[config.mk]
export PLATFORM = asap7
export DESIGN_NAME = data_pack
export DESIGN_NICKNAME = d
export VERILOG_FILES = /design/src/rtl/data_pack.sv
export SDC_FILE = /design/constraint.sdc
export NUM_CORES = 1
export LEC_CHECK = 0
export ABC_AREA = 1
export BUFFER_PORTS_ARGS = -buffer_cell BUFx2_ASAP7_75t_R
export CAP_MARGIN = 20
export CORE_ASPECT_RATIO = 1.4
export CORE_UTILIZATION = 60
export CORNER = TC
export CTS_BUF_LIST = BUFx4_ASAP7_75t_R BUFx8_ASAP7_75t_R
export DETAILED_ROUTE_END_ITERATION = 7
export PLACE_DENSITY = 0.88
export SKIP_CTS_REPAIR_TIMING = 1
export SLEW_MARGIN = 25
export SYNTH_ARGS = -nofsm -noshare
export SYNTH_HDL_FRONTEND = slang
export SYNTH_SLANG_ARGS = --single-unit
[constraint.sdc]
# times in ps, capacitances in fF
create_clock -name in_pclk -period 378 [get_ports in_pclk]
set_input_delay 37.8 -clock in_pclk [delete_from_list [all_inputs] [get_ports in_pclk]]
set_output_delay 37.8 -clock in_pclk [all_outputs]
set_load 5 [all_outputs]
[src/rtl/data_pack.sv]
// Packs PACK_DIV consecutive accepted pixels of a video line into one wide word,
// flushing a partial word at the end of the line; sync signals are delayed to match.
module data_pack #(
    parameter int PIXEL_BIT  = 32,
    parameter int PACK_BIT   = 64,
    parameter int FIFO_WIDTH = 10
) (
    input  logic                  in_pclk,
    input  logic                  in_rstn,
    input  logic [FIFO_WIDTH-1:0] in_y,
    input  logic                  in_valid,
    input  logic                  in_de,
    input  logic                  in_hs,
    input  logic                  in_vs,
    input  logic [PIXEL_BIT-1:0]  in_data,
    output logic [FIFO_WIDTH-1:0] out_x,
    output logic [FIFO_WIDTH-1:0] out_y,
    output logic                  out_valid,
    output logic                  out_de,
    output logic                  out_hs,
    output logic                  out_vs,
    output logic [PACK_BIT-1:0]   out_data
);

    localparam int              PACK_DIV  = PACK_BIT / PIXEL_BIT;
    localparam logic [3:0]      LAST_SLOT = 4'(PACK_DIV - 1);
    localparam logic [FIFO_WIDTH-1:0] X_ONE = {{(FIFO_WIDTH-1){1'b0}}, 1'b1};

    logic [3:0]            pcnt_reg;
    logic [PACK_BIT-1:0]   word_reg;
    logic [PACK_BIT-1:0]   word_next;
    logic [FIFO_WIDTH-1:0] xcnt_reg;
    logic [FIFO_WIDTH-1:0] ycap_reg;
    logic                  de_prev_reg;
    logic [2:0]            sync_d1_reg;
    logic [2:0]            sync_d2_reg;
    logic                  out_valid_reg;
    logic [FIFO_WIDTH-1:0] out_x_reg;
    logic [FIFO_WIDTH-1:0] out_y_reg;
    logic [PACK_BIT-1:0]   out_data_reg;

    logic accept;
    logic de_fall;
    logic word_full;

    assign accept    = in_valid & in_de;
    assign de_fall   = de_prev_reg & ~in_de;
    assign word_full = accept && (pcnt_reg == LAST_SLOT);

    // The incoming pixel replaces only the slot selected by the pixel counter.
    generate
        for (genvar gi = 0; gi < PACK_DIV; gi++) begin : g_slot
            assign word_next[gi*PIXEL_BIT +: PIXEL_BIT] =
                (pcnt_reg == 4'(gi)) ? in_data : word_reg[gi*PIXEL_BIT +: PIXEL_BIT];
        end
    endgenerate

    always_ff @(posedge in_pclk) begin
        if (!in_rstn) begin
            pcnt_reg      <= '0;
            word_reg      <= '0;
            xcnt_reg      <= '0;
            ycap_reg      <= '0;
            de_prev_reg   <= 1'b0;
            sync_d1_reg   <= '0;
            sync_d2_reg   <= '0;
            out_valid_reg <= 1'b0;
            out_x_reg     <= '0;
            out_y_reg     <= '0;
            out_data_reg  <= '0;
        end else begin
            de_prev_reg   <= in_de;
            sync_d1_reg   <= {in_vs, in_hs, in_de};
            sync_d2_reg   <= sync_d1_reg;
            out_valid_reg <= 1'b0;

            if (accept) begin
                if (pcnt_reg == 4'd0) begin
                    ycap_reg <= in_y;
                end
                if (word_full) begin
                    out_valid_reg <= 1'b1;
                    out_data_reg  <= word_next;
                    out_x_reg     <= xcnt_reg;
                    out_y_reg     <= ycap_reg;
                    xcnt_reg      <= xcnt_reg + X_ONE;
                    word_reg      <= '0;
                    pcnt_reg      <= 4'd0;
                end else begin
                    word_reg <= word_next;
                    pcnt_reg <= pcnt_reg + 4'd1;
                end
            end else if (de_fall) begin
                // End of line: emit any partial word (empty slots are already zero).
                if (pcnt_reg != 4'd0) begin
                    out_valid_reg <= 1'b1;
                    out_data_reg  <= word_reg;
                    out_x_reg     <= xcnt_reg;
                    out_y_reg     <= ycap_reg;
                end
                word_reg <= '0;
                pcnt_reg <= 4'd0;
                xcnt_reg <= '0;
            end
        end
    end

    assign out_valid = out_valid_reg;
    assign out_x     = out_x_reg;
    assign out_y     = out_y_reg;
    assign out_data  = out_data_reg;
    assign {out_vs, out_hs, out_de} = sync_d2_reg;

endmodule
# Word level (Yosys, flattened, before mapping)
# Cells that the tools add are included.
totals:
  reg_bits: 180
  latchBits: 0
  mem_bits_rw: 0
  rom_bits: 0
  output_inout_bits: 88
  elab_cells: 53
  n_memories: 0
classes:
  n_addsub: 2
  multipliers: 0
  n_div: 0
  order_cmp: 0
  n_eq_ne: 2
  shift: 0
  muxes: 27
  bitwise: 3
  n_reduce_logical: 8
ops:
  columns: ["op", "count"]
  rows:
  - ["$mux W64", 7]
  - ["$mux W10", 11]
  - ["$mux W32", 2]
  - ["$mux W4", 3]
  - ["$add A10 B1 Y10 const B", 1]
  - ["$add A4 B1 Y4 const B", 1]
  - ["$eq A4 B1 Y1 const B", 1]
  - ["$logic_not A4 Y1", 1]
  - ["$mux W1", 4]
  - ["$reduce_and A2 Y1", 2]
  - ["$reduce_bool A2 Y1", 2]
  - ["$reduce_bool A4 Y1", 1]
  - ["$reduce_and A3 Y1", 1]
  - ["$and A1 B1 Y1", 2]
  - ["$ne A2 B1 Y1 const B", 1]
  - ["$logic_and A1 B1 Y1", 1]
  - ["$not A1 Y1", 1]

# Longest topological paths before layout
# Gate-level depths: netlist of the first run.
logic_depth:
  word_depth: 4
  mapped_depth: 10
  mapped_depth_nobuf: 8

# Worst setup path after synthesis of the first run
# OpenSTA, ideal clock, no wires.
synth_timing:
  path_kind: "register -> register"
  startpoint: "register pcnt_reg[0]"
  endpoint: "register out_data_reg[43] (netlist: out_data[43])"
  setup_ps: 20.5
  arrival_ps: 266.2
  path_slack_ps: 91.3
  path_stages_with_launch: 10
  synth_period_minus_slack_ps: 286.7
  path_cell_list: "DFFHQNx1 > NAND2x2 > INVx2 > NAND2x1 > NOR2x1 > AOI21x1 > BUFx6f > BUFx3 > OAI21x1 > NOR2x2"
synth_via:
  elab_chain_cells: 4
synth_lines:
  columns: ["item", "line_no", "rtl"]
  rows:
  - ["from (decl)", "29", "logic [3:0] pcnt_reg;"]
  - ["from (signal assigned)", "91", "pcnt_reg <= pcnt_reg + 4'd1;"]
  - ["$eq A4 B1 Y1", "48, 54", null]
  - ["$logic_and A1 B1 Y1 or $mux W32 (tied branches)", "48, 54", null]
  - ["$ne A2 B1 Y1 (no line) or $mux W64 (tied branches)", null, null]
  - ["$reduce_and A3 Y1 (no line) or $mux W64 (tied branches)", null, null]
  - ["to (signal assigned)", "83", "out_data_reg <= word_next;"]
  - ["to (signal assigned)", "97", "out_data_reg <= word_reg;"]
  - ["to (decl)", "40", "logic [PACK_BIT-1:0] out_data_reg;"]
# Parallel ways exist; a longest one is shown, timed or not. The select of a mux whose other input is x is not followed.
# A chain may end at the register's enable or synchronous reset.

# Worst setup path in the final report of the first run
layout_timing:
  startpoint: "register pcnt_reg[3]"
  endpoint: "register out_data_reg[53] (netlist: out_data[53])"
# The elaborated chain is that of the path after synthesis.

==> out/metrics.yaml, run 1 <==
setup_viol: 0
r2r_end: "out_data[53]"
htree_levels: 4
reg2regPathDepth: 7
worstPathRequired_ps: 445
rows: 67
end_kind: "register"
clk_latency_ps: 82
power_mw: 1.23
fin_tns_setup_ps: 0
vias_per_cell: 6.57
reg2reg_from: "pcnt_reg[3]"
place_congestion: 0.545
worst_slew_pin_slew_ps: 207
min_to: "word_reg[12]"
synth_cell_types: 24
cp_max_fo: 33
dpl.cell_count: 1358
path_cells: "AND2x4 -> NAND3x2 -> BUFx3 -> NAND2x1 -> NAND2x1 -> NOR2x2 -> NOR2x2"
status: "finished clean"
fin_nets: 1321
synth_cells: 1145
use_m2_pct: 21.3
grt_max_degree: 84
coreArea_um2: 234
fmax_ghz: 2.85
initial_core_util_pct: 60.9
cp-startpoint: "pcnt_reg[3]"
finalCritPeriodShare_pct: 93.0
combPwrFrac_pct: 17.8
io_pins: 136
fin_hold_ws_ps: 2.85
postRouteAntennaNets: 0
drtIter0Drc: 218
final_cell_mix: "NAND2x1, DFFHQNx1, BUFx2, INVx1, AO21x1"
grt_pass1_vias: 8913
areaGrowthSynthToFinish_pct: 12.0
critPathBufInv: 1
ir_drop_mv: 2.85
synthesis.nets: 1193
intPower_mw: 0.831
p_switching_mw: 0.395
grt-busiest-layer: "M3"
ys_seq_area_share_pct: 36.5
fin_skew_ps: 5.96
crit_path_top_delay_cell: "BUFx3"
drc: 0
critPathLaunchType: "register"
grt_pass1_wl_um: 4120
clockPowerShare_pct: 33.9
num_vias: 9326
maxSlewViolCount: 0
dieWidth_um: 15.0
firstDrtPassIters: 4
critical_path_class: "reg -> reg"
yosys_warnings: 1
syn_area_um2: 143
p_leak_nw: 144
grt_overflow: 0
io_buffers: 135
final.setup.worst_slack_ps: 26.6
die-area_um2: 305
place_ws_ps: 39.9
holdCritPathClass: "in -> reg"
cts_buffers: 17
cts_tree: "done"
cp.arrival_ps: 418
hold_start: "in_data[12]"
finalNonFillerCells: 1420
r2r_slack_ps: 27
wire_per_inst_um: 1.77
die_y_um: 20.3
dp_hpwl_um: 1670
hold_viol: 0
wirelength_um: 2520
antenna_cells: 0
p_per_area_nw_per_um2: 7670
yosys_register_bits: 179
hold_depth: 4
gr-usage-m4_pct: 3.43
final_common_cell: "NAND2x1"
grt_usage_pct: 10.3
grt_util_m3_pct: 22.3
drive_gt1_share_pct: 26.0
min_period_ps: 351
crit_family: "simple AND/OR/NAND/NOR gates"
clockRootBuffer: "BUFx4"
switching_share_pct: 32.2
syn_avg_cell_area_um2: 0.125
cts.sinks: 179
max_stage_delay_ps: 77
slew_headroom_pct: 35.2
cap_viol_max_count: 0
seqPwrFrac_pct: 48.4
cts.path.max_buffers: 2
clk_pin_slew_worst_paths_ps: 22
rsz0062_at_grt: "no"
layout make-up:
cell class / count / area [um^2]
flip-flops and latches: 179 / 52.2
repair buffers: 187 / 14.6
well taps: 134 / 3.91
clock buffers: 17 / 2.90
multi-input cells: 728 / 76.5
inverters: 160 / 7.07
clock inverters: 15 / 2.77
fillers: 1151 / 74.5
worst register-to-register path, stage by stage (launching register included):
cell and delay [ps]:
DFFHQNx1 66, AND2x4 43, NAND3x2 54, BUFx3 78, NAND2x1 39, NAND2x1 30, NOR2x2 16, NOR2x2 13
kinds of logic (layout without fill, tap and decap cells):
family                 count (synthesis)  after routing  synth area share (%)
and+or+nand+nor                      474            474                  34.9
buffers and inverters                238            379                  9.87
DFF                                  179            179                  36.5
AOI/OAI and AO/OA                    254            254                  18.7
how the worst max path moves through the flow:
| stage | depth (start not counted) | end |
|---|---|---|
| floorplan | 9 | out_data[43] |
| global placement | 7 | out_data[52] |
| detailed placement | 7 | out_data[39] |
| CTS | 7 | out_data[53] |
| global route | 7 | out_data[39] |
| finish | 7 | out_data[53] |
metrics by stage:
stage	area, um^2	util [%]
CTS	158	67.3
detailed placement	152	64.9
global placement	152	64.9
floorplan	143	-
finish	160	68.2
global route	160	68.2
metal layers:
metal | vias up | wire, um
M4 | 94 | 236
M7 | - | 0
M1 | 3803 | -
M6 | 0 | 0
M2 | 4941 | 853
M5 | 0 | 88
M3 | 488 | 1340
power groups by stage:
stage / Sequential [mW] / Clock [mW] / Combinational, mW
5_1_grt: 0.594 / 0.434 / 0.228
6_report: 0.593 / 0.416 / 0.218
2_1_floorplan: 0.615 / 0 / 0.178
3_5_place_dp: 0.616 / 0 / 0.213
3_3_place_gp: 0.616 / 0 / 0.211
4_1_cts: 0.593 / 0.417 / 0.213
cell usage after synthesis, drive strengths merged:
cell    number  share of area, %
AND3        13              0.80
INV        160               4.9
DFFHQN     179                37
BUF         78               5.0
OR3         37               2.3
NAND3       34               3.9
NOR2       184                15
NOR3         2              0.22
OA21        10              0.71
NAND2      198                12
AND2         6              0.45
AO21        95               5.8
AOI21       58               4.7
OAI21       91               7.4
Power figures use the tool's default switching activity.
==> inputs of run 2 (changes only) <==
--- a/config.mk
+++ b/config.mk
@@ -8,7 +8,7 @@
 export ABC_AREA = 1
 export BUFFER_PORTS_ARGS = -buffer_cell BUFx2_ASAP7_75t_R
 export CAP_MARGIN = 20
-export CORE_ASPECT_RATIO = 1.4
+export CORE_ASPECT_RATIO = 0.5
 export CORE_UTILIZATION = 60
 export CORNER = TC
 export CTS_BUF_LIST = BUFx4_ASAP7_75t_R BUFx8_ASAP7_75t_R
==> run 2 against run 1 <==
Non-clock buffer count fell by 29. Clock power fell by 3%. Final cell count fell by 5.8%. Worst hold slack improved by 5.8 ps. Maximum frequency rose by 3.3%. Sequential power barely moved. Sequential share of layout area rose by 1.0 points. Wire length rose by 5.9%. First-iteration DRC count rose by 39%. Critical path type unchanged. Critical endpoint is now out_data[51].
==> out/metrics.yaml, run 2 (same netlist as run 1, synthesis figures left out) <==
fin_nets: 1292  # -2.2%
clk_pin_slew_worst_paths_ps: 19  # -3 ps
num_vias: 9437  # +1.2%
dp_hpwl_um: 1890  # +13%
p_per_area_nw_per_um2: 7810  # +1.9%
fillers: 1170  # +1.7%
power_mw: 1.21  # -1.2%
firstDrtPassIters: 4  # unchanged
maxSlewViolCount: 0  # unchanged
cap_viol_max_count: 0  # unchanged
r2r_slack_ps: 38  # +11 ps
grt_pass1_vias: 8895  # -0.20%
fmax_ghz: 2.94  # +3.3%
final_cell_mix: "NAND2x1, DFFHQNx1, INVx1, BUFx2, AO21x1"
multi_input_area_um2: 76.5  # unchanged
worstPathRequired_ps: 430  # -15 ps
critPathLaunchType: "register"
crit_family: "simple AND/OR/NAND/NOR gates"
grt_max_degree: 84  # unchanged
critPathBufInv: 1  # unchanged
setup_viol: 0  # unchanged
place_congestion: 0.575  # +5.4%
slew_headroom_pct: 49.0  # +14 points
hold_viol: 0  # unchanged
rsz0062_at_grt: "no"
io_buffers: 135  # unchanged
path_cells: "AND2x4 -> NAND3x2 -> BUFx3 -> NAND2x1 -> NAND2x1 -> NOR2x2 -> NOR2x2"
die-area_um2: 308  # +0.95%
end_kind: "register"
wirelength_um: 2660  # +5.9%
cts_buffers: 17  # unchanged
clockRootBuffer: "BUFx8"
coreArea_um2: 235  # +0.25%
layout.area.seq_um2: 52.2  # unchanged
drive_gt1_share_pct: 24.2  # -1.8 points
wire_per_inst_um: 1.99  # +13%
initial_core_util_pct: 60.8  # -0.15 points
drtIter0Drc: 302  # +39%
cts_tree: "done"
final.setup.worst_slack_ps: 37.9  # +11.3 ps
cts.sinks: 179  # unchanged
drc: 0  # unchanged
die_y_um: 12.9  # -36%
cp_max_fo: 33  # unchanged
cts.path.max_buffers: 2  # unchanged
p_leak_nw: 142  # -1.6%
vias_per_cell: 7.06  # +7.5%
rows: 40  # -40%
clk_latency_ps: 66  # -16 ps
grt_pass1_wl_um: 4270  # +3.5%
areaGrowthSynthToFinish_pct: 8.56
status: "finished clean"
holdCritPathClass: "in -> reg"
max_stage_delay_ps: 73  # -5 ps
worst_slew_pin_slew_ps: 163  # -44.2 ps
ir_drop_mv: 3.21  # +13%
fin_hold_ws_ps: 8.62  # +5.77 ps
cp.arrival_ps: 392  # -27 ps
final_common_cell: "NAND2x1"
antenna_cells: 0  # unchanged
dieWidth_um: 23.8  # +58%
crit_path_top_delay_cell: "BUFx3"
min_period_ps: 340  # -11.3 ps
place_ws_ps: 43.9  # +4.05 ps
postRouteAntennaNets: 0  # unchanged
finalCritPeriodShare_pct: 90.0  # -3.0 points
grt_usage_pct: 10.7  # +0.40 points
critical_path_class: "reg -> reg"
io_pins: 136  # unchanged
grt_overflow: 0  # unchanged
fin_tns_setup_ps: 0  # unchanged
htree_levels: 4  # unchanged
fin_skew_ps: 6.25  # +0.289 ps
run 2: per-layer routing:
| metal | share of wire [%] | routed length [um] | up-vias | global-route usage (%) |
|---|---|---|---|---|
| M6 | 0 | 0 | 0 | 0 |
| M2 | 36 | 972 | 5005 | 25.2 |
| M3 | 47 | 1260 | 541 | 20.5 |
| M7 | 0 | 0 | - | 0 |
| M5 | 5.1 | 135 | 2 | 3.62 |
| M4 | 11 | 295 | 144 | 3.22 |
| M1 | - | - | 3745 | - |
run 2: final cells by class:
class,instances,area share (%)
Sequential cell,179,33.7
Clock buffer,20,2.26
Multi-Input combinational cell,728,49.4
Inverter,160,4.55
Clock inverter,12,0.630
Tap cell,80,1.50
Timing Repair Buffer,158,8.04
run 2: where the power goes:
group / switching, mW / leakage [nW] / total (mW) / internal, mW
clock network: 0.209 / 5.87 / 0.402 / 0.193
registers: 0.00802 / 39.5 / 0.595 / 0.587
logic: 0.148 / 96.7 / 0.214 / 0.0665
total: 0.365 / 142 / 1.21 / 0.846
run 2: worst min-delay path: stages:
cell	delay, ps
BUFx2	15
BUFx2	17
AND2x2	18
run 2: stage by stage:
step | area, um^2 | instances | util (%)
floorplan | 143 | 1145 | -
global placement | 150 | 1302 | 64.0
detailed placement | 150 | 1302 | 64.0
CTS | 155 | 1334 | 65.9
global route | 155 | 1337 | 66.0
finish | 155 | 1337 | 66.0
run 2: final timing paths:
| path | startpoint | cells past startpoint | to |
|---|---|---|---|
| max | pcnt_reg[3] | 7 | out_data[51] |
| min | in_vs | 3 | sync_d1_reg[2] |
| max reg2reg | pcnt_reg[3] | 7 | out_data[51] |
| min reg2reg | sync_d1_reg[2] | 1 | sync_d2_reg[2] |
